$ cat config.mk
export PLATFORM = asap7
export DESIGN_NAME = hc_ser_rx_dec
export DESIGN_NICKNAME = d
export VERILOG_FILES = /design/src/rtl/hc_ser_rx_dec.sv
export SDC_FILE = /design/constraint.sdc
export NUM_CORES = 1
export LEC_CHECK = 0
export BUFFER_PORTS_ARGS = -buffer_cell BUFx2_ASAP7_75t_R
export CAP_MARGIN = 30
export CELL_PAD_IN_SITES_DETAIL_PLACEMENT = 1
export CELL_PAD_IN_SITES_GLOBAL_PLACEMENT = 1
export CORE_MARGIN = 1
export CORE_UTILIZATION = 51
export CORNER = BC
export CTS_CLUSTER_DIAMETER = 8
export DETAILED_ROUTE_END_ITERATION = 16
export PLACE_DENSITY_LB_ADDON = 0.1
export SYNTH_ARGS = -nofsm -noshare
export SYNTH_HDL_FRONTEND = slang
export SYNTH_SLANG_ARGS = --single-unit
$ cat constraint.sdc
# times in ps, capacitances in fF
create_clock -name i_clk -period 306 [get_ports i_clk]
set_input_delay 45.9 -clock i_clk [delete_from_list [all_inputs] [get_ports i_clk]]
set_output_delay 45.9 -clock i_clk [all_outputs]
set_load 2 [all_outputs]
$ cat src/rtl/hc_ser_rx_dec.sv
// Serial Hamming(7,4) receiver: reassembles 7-bit codewords, corrects single-bit errors,
// and presents data on a one-entry valid/ready output. Optional macro HC_ERR_CNT_EN adds o_err_cnt.
module hc_ser_rx_dec #(
   parameter int unsigned DATA_WD = 4,
   parameter int unsigned CHK_WD  = 3
`ifdef HC_ERR_CNT_EN
   ,
   parameter int unsigned CNT_WD  = 8
`endif
) (
   input  logic               i_clk,
   input  logic               i_rst,
   input  logic               i_sync,
   input  logic               i_ser_bit,
   input  logic               i_ser_vld,
   output logic               o_ser_rdy,
   output logic [DATA_WD-1:0] o_data,
   output logic               o_err,
   output logic [CHK_WD-1:0]  o_err_pos,
   output logic               o_vld,
   input  logic               i_rdy
`ifdef HC_ERR_CNT_EN
   ,
   output logic [CNT_WD-1:0]  o_err_cnt
`endif
);

   localparam int unsigned CW_WD  = DATA_WD + CHK_WD;
   localparam int unsigned POS_WD = 3;
   localparam logic [POS_WD-1:0] LAST_POS = POS_WD'(CW_WD - 1);

   logic [POS_WD-1:0]  cnt_q, cnt_d;
   logic [CW_WD-1:0]   sr_q, sr_d;
   logic [CW_WD-1:0]   cw, cw_fix;
   logic [CHK_WD-1:0]  syn;
   logic               accept, complete;
   logic [DATA_WD-1:0] data_d;
   logic               err_d, vld_d;
   logic [CHK_WD-1:0]  pos_d;

   // Handshake, codeword assembly, syndrome and correction
   always_comb begin
      o_ser_rdy = !((cnt_q == LAST_POS) && o_vld && !i_rdy);
      accept    = i_ser_vld && o_ser_rdy;
      complete  = accept && !i_sync && (cnt_q == LAST_POS);

      cw            = sr_q;
      cw[CW_WD-1]   = i_ser_bit;
      syn[0] = cw[0] ^ cw[2] ^ cw[4] ^ cw[6];
      syn[1] = cw[1] ^ cw[2] ^ cw[5] ^ cw[6];
      syn[2] = cw[3] ^ cw[4] ^ cw[5] ^ cw[6];

      cw_fix = cw;
      for (int unsigned i = 0; i < CW_WD; i++) begin
         if (syn == CHK_WD'(i + 1)) cw_fix[i] = ~cw[i];
      end

      cnt_d = cnt_q;
      sr_d  = sr_q;
      if (i_sync) begin
         cnt_d = '0;
         if (accept) begin
            sr_d[0] = i_ser_bit;
            cnt_d   = POS_WD'(1);
         end
      end else if (accept) begin
         sr_d[cnt_q] = i_ser_bit;
         cnt_d       = complete ? '0 : cnt_q + POS_WD'(1);
      end

      data_d = o_data;
      err_d  = o_err;
      pos_d  = o_err_pos;
      vld_d  = o_vld;
      if (complete) begin
         data_d = {cw_fix[6], cw_fix[5], cw_fix[4], cw_fix[2]};
         err_d  = (syn != '0);
         pos_d  = syn;
         vld_d  = 1'b1;
      end else if (o_vld && i_rdy) begin
         vld_d  = 1'b0;
      end
   end

   // Bit counter, shift register and output register
   always_ff @(posedge i_clk or posedge i_rst) begin
      if (i_rst) begin
         cnt_q     <= '0;
         sr_q      <= '0;
         o_data    <= '0;
         o_err     <= 1'b0;
         o_err_pos <= '0;
         o_vld     <= 1'b0;
      end else begin
         cnt_q     <= cnt_d;
         sr_q      <= sr_d;
         o_data    <= data_d;
         o_err     <= err_d;
         o_err_pos <= pos_d;
         o_vld     <= vld_d;
      end
   end

`ifdef HC_ERR_CNT_EN
   // Saturating count of corrected words, cleared only by reset
   always_ff @(posedge i_clk or posedge i_rst) begin
      if (i_rst) begin
         o_err_cnt <= '0;
      end else if (complete && (syn != '0) && (o_err_cnt != '1)) begin
         o_err_cnt <= o_err_cnt + CNT_WD'(1);
      end
   end
`endif

endmodule

[Word level (Yosys, flattened, before mapping)]
Index checks and enable logic that the tools add are counted.
Storage, ports and cells
  bits in registers: 19
  latch bits: 0
  memory bits (writable): 0
  ROM bits: 0
  bits of input ports: 6
  logic and storage cells: 59
  memories kept: 0
Cells by class
  $add $sub $neg: 1
  multiply operators: 0
  div/mod/pow operators: 0
  order comparisons: 2
  equal/unequal tests: 5
  shifts and indexed selects: 0
  multiplexer cells: 16
  bitwise logic cells: 14
  reduce and logical (&&, ||, !) cells: 14
Operator list (number)
  $eq 3x3->1 const B: 4
  $mux 1: 11
  $mux 3: 3
  $xor 1x1->1: 9
  $bwmux 7: 1
  $logic_and 1x1->1: 7
  $not 1->1: 5
  $lt 3x4->1 const B: 1
  $reduce_bool 2->1: 2
  $add 3x1->3 const B: 1
  $demux 1 s3: 1
  $eq 3x2->1 const B: 1
  $ge 3x1->1 const B: 1
  $logic_not 1->1: 3
  $reduce_bool 3->1: 1
  $reduce_and 2->1: 1

[Logic depth before layout (Yosys ltp)]
Gate-level depths: netlist (run 1).
  depth in word-level cells: 10
  gate-level depth with buffers: 6
  depth with buffers taken out: 4

[Least setup slack after synthesis (run 1)]
Ideal clock, no wire load.
  path kind: in2reg
  start: input i_ser_bit
  end: register o_data[3]
  library setup time: 14.7 ps
  data arrival time: 154.4 ps
  slack: 136.9 ps
  stages: 5
  path buffers: 1
  path through: BUFx6f -> XOR2x1 -> XOR2x2 -> AND4x1 -> OA31x2
On the way
  word-level cells in the longest chain between the ends: 3
Ends and longest elaborated chain
  from (decl): RTL line 14  | input logic i_ser_bit,
  $xor 1x1->1 (on tied branches): RTL line 49, 50, 51
  $eq 3x3->1: RTL line 55  | if (syn == CHK_WD'(i + 1)) cw_fix[i] = ~cw[i];
  $mux 1 (*): RTL line 55
  to (signal assigned): RTL line 97  | o_data <= data_d;
  to (decl): RTL line 17  | output logic [DATA_WD-1:0] o_data,
Every way passes the cells marked *; elsewhere a longest branch is shown, timed or not.
A chain may end at the register's enable or synchronous reset.

[Worst setup path in the final report (run 1)]
  start: register cnt_q[0]
  end: output o_ser_rdy
On the way
  word-level cells in the longest chain between the ends: 4
Ends and longest elaborated chain
  from (decl): RTL line 32  | logic [POS_WD-1:0] cnt_q, cnt_d;
  from (signal assigned): RTL line 95  | cnt_q <= cnt_d;
  $eq 3x3->1: RTL line 43  | o_ser_rdy = !((cnt_q == LAST_POS) && o_vld && !i_rdy);
  $logic_and 1x1->1 (2 in series): RTL line 43
  $logic_not 1->1: RTL line 43
  to (decl): RTL line 16  | output logic o_ser_rdy,
Every way passes these cells.

==> run_results.csv, run 1 <==
group,metric,value,unit
run_status,status,"completed",
final_layout,nNetsFinal,154,
sta,finalCritPeriodShare,76.21,%
clock_network,cts_buffer_depth,2,
logic_synthesis,synthXorXnorAreaFrac,10.87,%
worst_setup_path,rr_endpoint,"cnt_q[0]",
clock_network,cts_hold_buf,0,
drt,first_pass_iters,2,
final_layout,drive_above_1_share,39.46,%
logic_synthesis,synthCells,118,
worst_setup_path,cp-endpoint,"o_ser_rdy",
worst_hold_path,worstHoldStart,"i_sync",
logic_synthesis,ys_ff_latch,18,
floorplan,core-area,33.37,um^2
floorplan,row_count,21,
logic_synthesis,synthArstFlopShare,100.0,%
global_route,groute.usage.overall,6.732,%
logic_synthesis,synth_seq_area_share,37.96,%
worst_setup_path,crit_fanout,10,
worst_setup_path,r2r_slack,124,ps
power,power-per-cell-area,15930,nW/um^2
place,gp_congestion,0.4723,
power,p_leak,10.07,nW
logic_synthesis,synth_cell_types,28,
clock_network,htree_levels,1,
logic_synthesis,yosys_warnings,1,
drt,num_vias,1160,
worst_setup_path,reg2reg_depth,4,
floorplan,die_w,7.937,um
floorplan,start_util,53.87,%
clock_network,post_cts_resized,0,
drt,antenna_left,0,
logic_synthesis,synth_top_area_share,37.96,%
sta,setup_ws,72.79,ps
worst_setup_path,crit_type,"flip-flop to output port",
floorplan,die-height,7.937,um
logic_synthesis,synth_area_leader_cell,"DFFASRHQNx1",
sta,setup_viol,0,
logic_synthesis,ys_dominant_reg_cell,"DFFASRHQNx1",
drt,wirelength,311,um
sta,max_slew_margin,65.13,%
sta,worst_slew_pin_slew,111.6,ps
worst_setup_path,critPathRequiredTime,260,ps
global_route,grt_pass1_vias,1155,
logic_synthesis,netlist_area,17.98,um^2
power,total_power,0.3294,mW
floorplan,ios,16,
sta,min_period,233.2,ps
sta,fmax,4.288,GHz
worst_setup_path,cp-startpoint,"cnt_q[0]",
drt,avgViaCountPerCell,6.138,
place,hpwl,240.6,um
sta,slew_violations,0,
logic_synthesis,synth_area_leaders,"DFFASRHQNx1 (38%), AO31x2 (10%), OA21x2 (7.4%), XNOR2x2 (7.1%), INVx1 (4.4%)",
floorplan,die-area,63.00,um^2
drt,wl_per_cell,1.646,um
worst_setup_path,crit_arrival,187,ps
final_layout,post-route-util,61.95,%
worst_setup_path,reg2reg_from,"cnt_q[0]",
sta,finClkSkew,2.484,ps
place,place_ws,115.3,ps
clock_network,cts_num_sinks,18,
global_route,grt_max_degree,19,
logic_synthesis,syn_avg_cell_area,0.1523,um^2
logic_synthesis,synth_compound_area_share,24.09,%
power,peakVddDrop,7.086,mV
final_layout,syn_to_final_growth,15.00,%
worst_setup_path,cp-end-kind,"output port",
place,portBuffers,15,
sta,hold_violations,0,
sta,rsz0062_at_grt,"no",
clock_network,postCtsSetupRepairBufs,0,
clock_network,path_clk_slew,24,ps
logic_synthesis,synth_common_cells,"DFFASRHQNx1 (18), INVx1 (18), OA21x2 (13)",
clock_network,ctsRootBufferMaster,"BUFx2",
worst_setup_path,path_cells,"INVx4 -> OR5x1 -> BUFx2",
run,drv_cap,0,
drt,drc,0,
clock_network,cts_tree,"built",
global_route,grt-ovfl-total,0,
drt,initialDrtViolationCount,8,
clock_network,cts_made_buffers,3,
logic_synthesis,synthSimpleGateAreaFrac,17.44,%
worst_setup_path,crit_path_start_kind,"flip-flop",
final_layout,antenna_cells,0,
logic_synthesis,synth_comb_area_leader,"compound AO/OA/AOI/OAI gates",
global_route,grt_pass1_wl,528,um
worst_hold_path,hold_path.class,"input pin to flip-flop",
worst_setup_path,slowest_delay,70,ps
clock_network,clock_latency,34,ps
worst_setup_path,slowest_stage,"DFFASRHQNx1",
sta,tns,0,ps
logic_synthesis,synth_fa_ha_area_share,0,%
==> metal layers <==
metal / routed length (um) / track usage (%) / vias to the layer above / share of wire [%]
M1: - / - / 442 / -
M2: 116 / 14.11 / 662 / 37
M3: 163 / 14.59 / 47 / 52
M4: 22 / 2.135 / 9 / 7.1
M5: 9 / 1.857 / 0 / 2.9
M6: 0 / 0 / 0 / 0
M7: 0 / 0 / - / 0
==> report_power, final <==
group          switching (mW)  internal (mW)  leakage [nW]
Sequential             0.0144         0.0815          1.99
Clock                  0.0290         0.0280         0.283
Combinational          0.0889         0.0877          7.80
Total                   0.132          0.197          10.1
==> worst min path at each step <==
stage,endpoint,cells past startpoint,slack (ps)
global placement,sr_q[0],1,43
global route,cnt_q[2],2,22
CTS,cnt_q[1],2,22
detailed placement,sr_q[0],1,43
finish,cnt_q[1],2,23
floorplan,sr_q[0],1,39
==> registers in the layout, summed over array words and instances, names as in the netlist <==
register,cells
o_vld,1
sr_q,6
o_data,4
o_err_pos,3
cnt_q,3
o_err,1
==> placed cells by master (no fill, tap or decap), types with 2 or more instances in the layout <==
master       netlist  final
OR3x1              7      7
AO31x2             8      8
DFFASRHQNx1       18     18
NAND2x1            6      6
XNOR2x2            8      8
OA31x2             2      2
XOR2x2             2      2
INVx1             18     18
AND5x1             3      3
AND4x1             2      2
OR5x1              4      4
OAI21x1            2      2
AOI21x1            3      3
TIEHIx1            1     18
OR2x2              2      2
OR4x1              4      4
BUFx2              2     18
OA21x2            13     13
==> area by class of cell <==
class | count | area, um^2
multi-input cells | 72 | 9.419
well taps | 42 | 1.225
tie cells | 18 | 0.7873
flip-flops and latches | 18 | 6.823
clock buffers | 4 | 0.3937
repair buffers | 15 | 1.094
fillers | 240 | 12.70
inverters | 20 | 0.9331
==> logic make-up after synthesis <==
group,Yosys count
AOI/OAI and AO/OA,29
xor gates and xnor gates,12
buffers and inverters,27
DFF,18
other,1
and+or+nand+nor,31
==> metrics by stage <==
| step | area [um^2] | hold WS (ps) | instances |
|---|---|---|---|
| after floorplan | 18.72 | 39.42 | 135 |
| after global placement | 20.28 | 42.67 | 185 |
| after detailed placement | 20.28 | 42.62 | 185 |
| after CTS | 20.67 | 22.38 | 189 |
| after global routing | 20.67 | 21.97 | 189 |
| final | 20.67 | 22.97 | 189 |
==> worst max-delay path, delay by kind of cell (launching register included) <==
kind          cells  cell delay, ps
simple gates      1              48
buf+inv           2              33
flops             1              70
No activity file was read; power rests on OpenSTA's default activity.
==> run 2, diff against run 1 <==
--- a/config.mk
+++ b/config.mk
@@ -10,7 +10,7 @@
 export CELL_PAD_IN_SITES_DETAIL_PLACEMENT = 1
 export CELL_PAD_IN_SITES_GLOBAL_PLACEMENT = 1
 export CORE_MARGIN = 1
-export CORE_UTILIZATION = 51
+export CORE_UTILIZATION = 47
 export CORNER = BC
 export CTS_CLUSTER_DIAMETER = 8
 export DETAILED_ROUTE_END_ITERATION = 16
==> constraint.sdc (replaced) <==
# times in ps, capacitances in fF
create_clock -name i_clk -period 230 [get_ports i_clk]
set_input_delay 34.5 -clock i_clk [delete_from_list [all_inputs] [get_ports i_clk]]
set_output_delay 34.5 -clock i_clk [all_outputs]
set_load 2 [all_outputs]
==> run 2 against run 1 <==
Setup slack got worse by 63 ps. Utilization fell by 5.7 points. Routed wire length fell by 5.8%. Clock power fell by 9.1%. Sequential cell count did not move. Sequential power rose by 33%. Final cell count rose by 0.53%. Cell area fell by 0.56%. Critical endpoint unchanged.
==> run_results.csv, run 2 (synthesis gave the netlist of run 1 again) <==
group,metric,value,unit
run_status,status,"completed",
final_layout,final_area,20.56,um^2
place,hpwl,234.3,um
floorplan,row_count,22,
sta,min_period,219.9,ps
place,gp_congestion,0.4659,
place,post-place-cells,187,
sta,worst_slew_pin_slew,112.1,ps
drt,m3_length,149,um
final_layout,post-route-util,56.22,%
worst_setup_path,crit_fanout,10,
worst_setup_path,rr_endpoint,"o_err_pos[0]",
sta,setup_viol,0,
run,drv_cap,0,
final_layout,top_regs,"sr_q: 6 flops, o_data: 4 flops",
sta,hold_violations,0,
sta,fmax,4.548,GHz
power,total_power,0.4128,mW
power,power-per-cell-area,20080,nW/um^2
worst_setup_path,reg2reg_from,"cnt_q[0]",
worst_setup_path,crit_path_start_kind,"flip-flop",
clock_network,postCtsSetupRepairBufs,0,
clock_network,cts_num_sinks,18,
drt,m4_length,17,um
global_route,groute.usage.overall,5.606,%
clock_network,path_clk_slew,22,ps
sta,finalCritPeriodShare,95.60,%
power,p_leak,9.916,nW
final_layout,final_cell_mix,"INVx1 (18), BUFx2 (18), DFFASRHQNx1 (18), TIEHIx1 (18), OA21x2 (13)",
global_route,grt_pass1_vias,1066,
sta,setup_ws,10.11,ps
final_layout,drive_above_1_share,39.04,%
worst_setup_path,reg2reg_depth,4,
worst_hold_path,hold_path.class,"input pin to flip-flop",
drt,wl_per_cell,1.542,um
worst_setup_path,critPathRequiredTime,196,ps
floorplan,die-area,66.98,um^2
clock_network,cts_buffer_depth,2,
clock_network,cts_hold_buf,0,
drt,first_pass_iters,2,
sta,max_slew_margin,64.96,%
worst_setup_path,crit_arrival,185,ps
clock_network,cts_tree,"built",
sta,hold_slack,12.86,ps
drt,wl_m2,116,um
worst_setup_path,crit_type,"flip-flop to output port",
place,place_area,20.34,um^2
global_route,grt_max_degree,19,
drt,avgViaCountPerCell,5.911,
worst_setup_path,cp-endpoint,"o_ser_rdy",
global_route,grt-ovfl-total,0,
sta,tns,0,ps
drt,num_vias,1123,
drt,antenna_left,0,
worst_setup_path,r2r_slack,47,ps
drt,drc,0,
final_layout,top_register,"sr_q",
power,peakVddDrop,4.586,mV
sta,slew_violations,0,
drt,wirelength,293,um
floorplan,ios,16,
clock_network,htree_levels,1,
floorplan,die_w,8.184,um
floorplan,core-area,36.57,um^2
final_layout,seqCellArea,6.823,um^2
worst_setup_path,cp-end-kind,"output port",
final_layout,nFillCells,255,
clock_network,clock_latency,32,ps
clock_network,post_cts_resized,0,
final_layout,largest_reg_flops,6,
worst_setup_path,cp-startpoint,"cnt_q[0]",
final_layout,antenna_cells,0,
clock_network,cts_made_buffers,3,
final_layout,multi_input_comb_area,9.419,um^2
global_route,grt_pass1_wl,482,um
final_layout,nNetsFinal,154,
sta,finClkSkew,2.567,ps
sta,rsz0062_at_grt,"no",
final_layout,syn_to_final_growth,14.36,%
drt,initialDrtViolationCount,11,
final_layout,instances_no_fill,190,
floorplan,die-height,8.184,um
clock_network,ctsRootBufferMaster,"BUFx2",
place,portBuffers,15,
floorplan,start_util,49.16,%
place,place_ws,50.33,ps
run 2: critical path, cell delays in order, from the launching register on:
cell and delay, ps:
DFFASRHQNx1 70, INVx4 9, OR5x1 48, BUFx2 24
run 2: power by group:
part | total, mW | switching (mW) | leakage [nW] | internal [mW]
Combinational | 0.233 | 0.117 | 7.80 | 0.117
Clock | 0.0518 | 0.0340 | 0.130 | 0.0179
Sequential | 0.128 | 0.0191 | 1.99 | 0.108
run 2: cell type report:
cell class / count / share of cell area (%)
tap: 44 / 6.241
inverter: 20 / 4.539
multi-input combinational: 72 / 45.82
sequential: 18 / 33.19
tie: 18 / 3.830
clock buffer: 3 / 1.064
timing repair buffer: 15 / 5.319
run 2: worst min-delay path by stage:
stage / startpoint / to / slack, ps / depth (start not counted)
3_5_place_dp: sr_q[0] / sr_q[0] / 43 / 1
6_report: i_sync / cnt_q[2] / 13 / 2
4_1_cts: i_sync / cnt_q[1] / 12 / 2
3_3_place_gp: sr_q[0] / sr_q[0] / 42 / 1
5_1_grt: i_sync / cnt_q[1] / 12 / 2
2_1_floorplan: sr_q[0] / sr_q[0] / 39 / 1
run 2: layer usage:
layer,global-route usage (%),up-vias,share of wire [%]
M4,1.904,11,5.8
M1,-,443,-
M3,11.94,38,51
M6,0,0,0
M5,1.546,0,3.1
M2,11.92,631,40
M7,0,-,0
==> run 3, diff against run 2 <==
--- a/config.mk
+++ b/config.mk
@@ -15,6 +15,7 @@
 export CTS_CLUSTER_DIAMETER = 8
 export DETAILED_ROUTE_END_ITERATION = 16
 export PLACE_DENSITY_LB_ADDON = 0.1
+export RECOVER_POWER = 100
 export SYNTH_ARGS = -nofsm -noshare
 export SYNTH_HDL_FRONTEND = slang
 export SYNTH_SLANG_ARGS = --single-unit
==> run 3 against run 2 <==
Utilization decreased by 0.16 points. Via count increased by 0.18%. Maximum frequency about the same. Clock skew down 0.22 ps. Clock power increased by 0.8%. Clock-buffer cell count is the same. Worst hold slack worse by 0.24 ps. Critical path type unchanged. Largest cell class unchanged. Highest routed layer unchanged.
==> run_results.csv, run 3 (synthesis gave the netlist of run 1 again) <==
group,metric,value,unit
run_status,status,"completed",
place,portBuffers,15,
sta,worst_slew_pin_slew,112.1,ps
sta,tns,0,ps
final_layout,nNetsFinal,154,
sta,hold_violations,0,
final_layout,largest_reg_flops,6,
sta,max_slew_margin,64.98,%
drt,drc,0,
worst_setup_path,crit_fanout,10,
clock_network,cts_tree,"built",
worst_setup_path,crit_arrival,185,ps
final_layout,top_regs,"sr_q: 6 flops, o_data: 4 flops",
sta,finalCritPeriodShare,95.57,%
clock_network,post_cts_resized,0,
clock_network,cts_buffer_depth,2,
sta,setup_ws,10.18,ps
clock_network,postCtsSetupRepairBufs,0,
drt,initialDrtViolationCount,11,
final_layout,nFillCells,255,
power,total_power,0.4128,mW
worst_setup_path,slowest_delay,70,ps
final_layout,top_register,"sr_q",
clock_network,htree_levels,1,
drt,num_vias,1125,
clock_network,ctsRootBufferMaster,"BUFx2",
clock_network,path_clk_slew,22,ps
place,place_area,20.34,um^2
final_layout,final_area,20.50,um^2
global_route,grt_pass1_wl,482,um
drt,antenna_left,0,
run,drv_cap,0,
worst_hold_path,hold_path.class,"input pin to flip-flop",
final_layout,antenna_cells,0,
sta,setup_viol,0,
final_layout,instances_no_fill,190,
sta,fmax,4.549,GHz
place,place_ws,50.33,ps
floorplan,row_count,22,
floorplan,core-area,36.57,um^2
final_layout,syn_to_final_growth,14.03,%
worst_setup_path,path_cells,"INVx4 -> OR5x1 -> BUFx2",
floorplan,start_util,49.16,%
final_layout,drive_above_1_share,38.36,%
sta,finClkSkew,2.348,ps
drt,wl_per_cell,1.537,um
power,power-per-cell-area,20140,nW/um^2
power,p_leak,9.896,nW
drt,avgViaCountPerCell,5.921,
global_route,groute.usage.overall,5.606,%
worst_setup_path,slowest_stage,"DFFASRHQNx1",
global_route,grt_max_degree,19,
global_route,grt-ovfl-total,0,
worst_setup_path,crit_type,"flip-flop to output port",
sta,min_period,219.8,ps
clock_network,clock_latency,32,ps
place,gp_congestion,0.4659,
drt,wirelength,292,um
floorplan,die-height,8.184,um
clock_network,cts_num_sinks,18,
sta,rsz0062_at_grt,"no",
floorplan,ios,16,
place,post-place-cells,187,
floorplan,die_w,8.184,um
worst_setup_path,crit_path_start_kind,"flip-flop",
clock_network,cts_hold_buf,0,
worst_setup_path,critPathRequiredTime,196,ps
power,peakVddDrop,4.587,mV
clock_network,cts_made_buffers,3,
final_layout,final_cell_mix,"INVx1 (18), BUFx2 (18), DFFASRHQNx1 (18), TIEHIx1 (18), OA21x2 (13)",
place,hpwl,234.3,um
floorplan,die-area,66.98,um^2
sta,slew_violations,0,
global_route,grt_pass1_vias,1066,
drt,first_pass_iters,2,
worst_setup_path,cp-end-kind,"output port",
## run 3: where the power goes
group / total, mW / switching [mW] / internal [mW]
logic: 0.233 / 0.116 / 0.117
registers: 0.128 / 0.0191 / 0.108
clock network: 0.0522 / 0.0343 / 0.0179
total: 0.413 / 0.170 / 0.243
## run 3: layout make-up
cell class / count / area, um^2 / area share, %
tie: 18 / 0.7873 / 3.841
timing repair buffer: 15 / 1.094 / 5.334
clock buffer: 3 / 0.2187 / 1.067
tap: 44 / 1.283 / 6.259
multi-input combinational: 72 / 9.360 / 45.66
inverter: 20 / 0.9331 / 4.552
sequential: 18 / 6.823 / 33.29
## run 3: final timing paths
path | startpoint | to | slack, ps | cells past startpoint
setup / recovery | cnt_q[0] | o_ser_rdy | 10 | 3
hold / removal | i_sync | cnt_q[2] | 13 | 2
setup reg to reg | cnt_q[0] | o_err_pos[0] | 36 | 4
hold reg to reg | sr_q[0] | sr_q[0] | 43 | 1
max in group asynchronous | i_rst | sr_q[3] | 186 | 2
min in group asynchronous | i_rst | o_err_pos[1] | 25 | 2
## run 3: stage by stage
| step | hold WS, ps | util, % |
|---|---|---|
| 6_report | 12.62 | 56.06 |
| 2_1_floorplan | 39.42 | - |
| 4_1_cts | 12.21 | 56.22 |
| 5_1_grt | 11.65 | 56.06 |
| 3_3_place_gp | 41.64 | 55.62 |
| 3_5_place_dp | 43.24 | 55.62 |
## run 3: per-layer routing
metal  up-vias  global-route usage [%]  routed length, um
M3          34                   11.94                149
M4          11                   1.904                 17
M5           0                   1.546                  9
M2         637                   11.92                116
M6           0                       0                  0
M7           -                       0                  0
M1         443                       -                  -
## run 3: critical path: cells and delay by family, from the launching register on
kind | cells | cell delay [ps]
buf+inv | 2 | 33
flops | 1 | 70
simple gates | 1 | 48
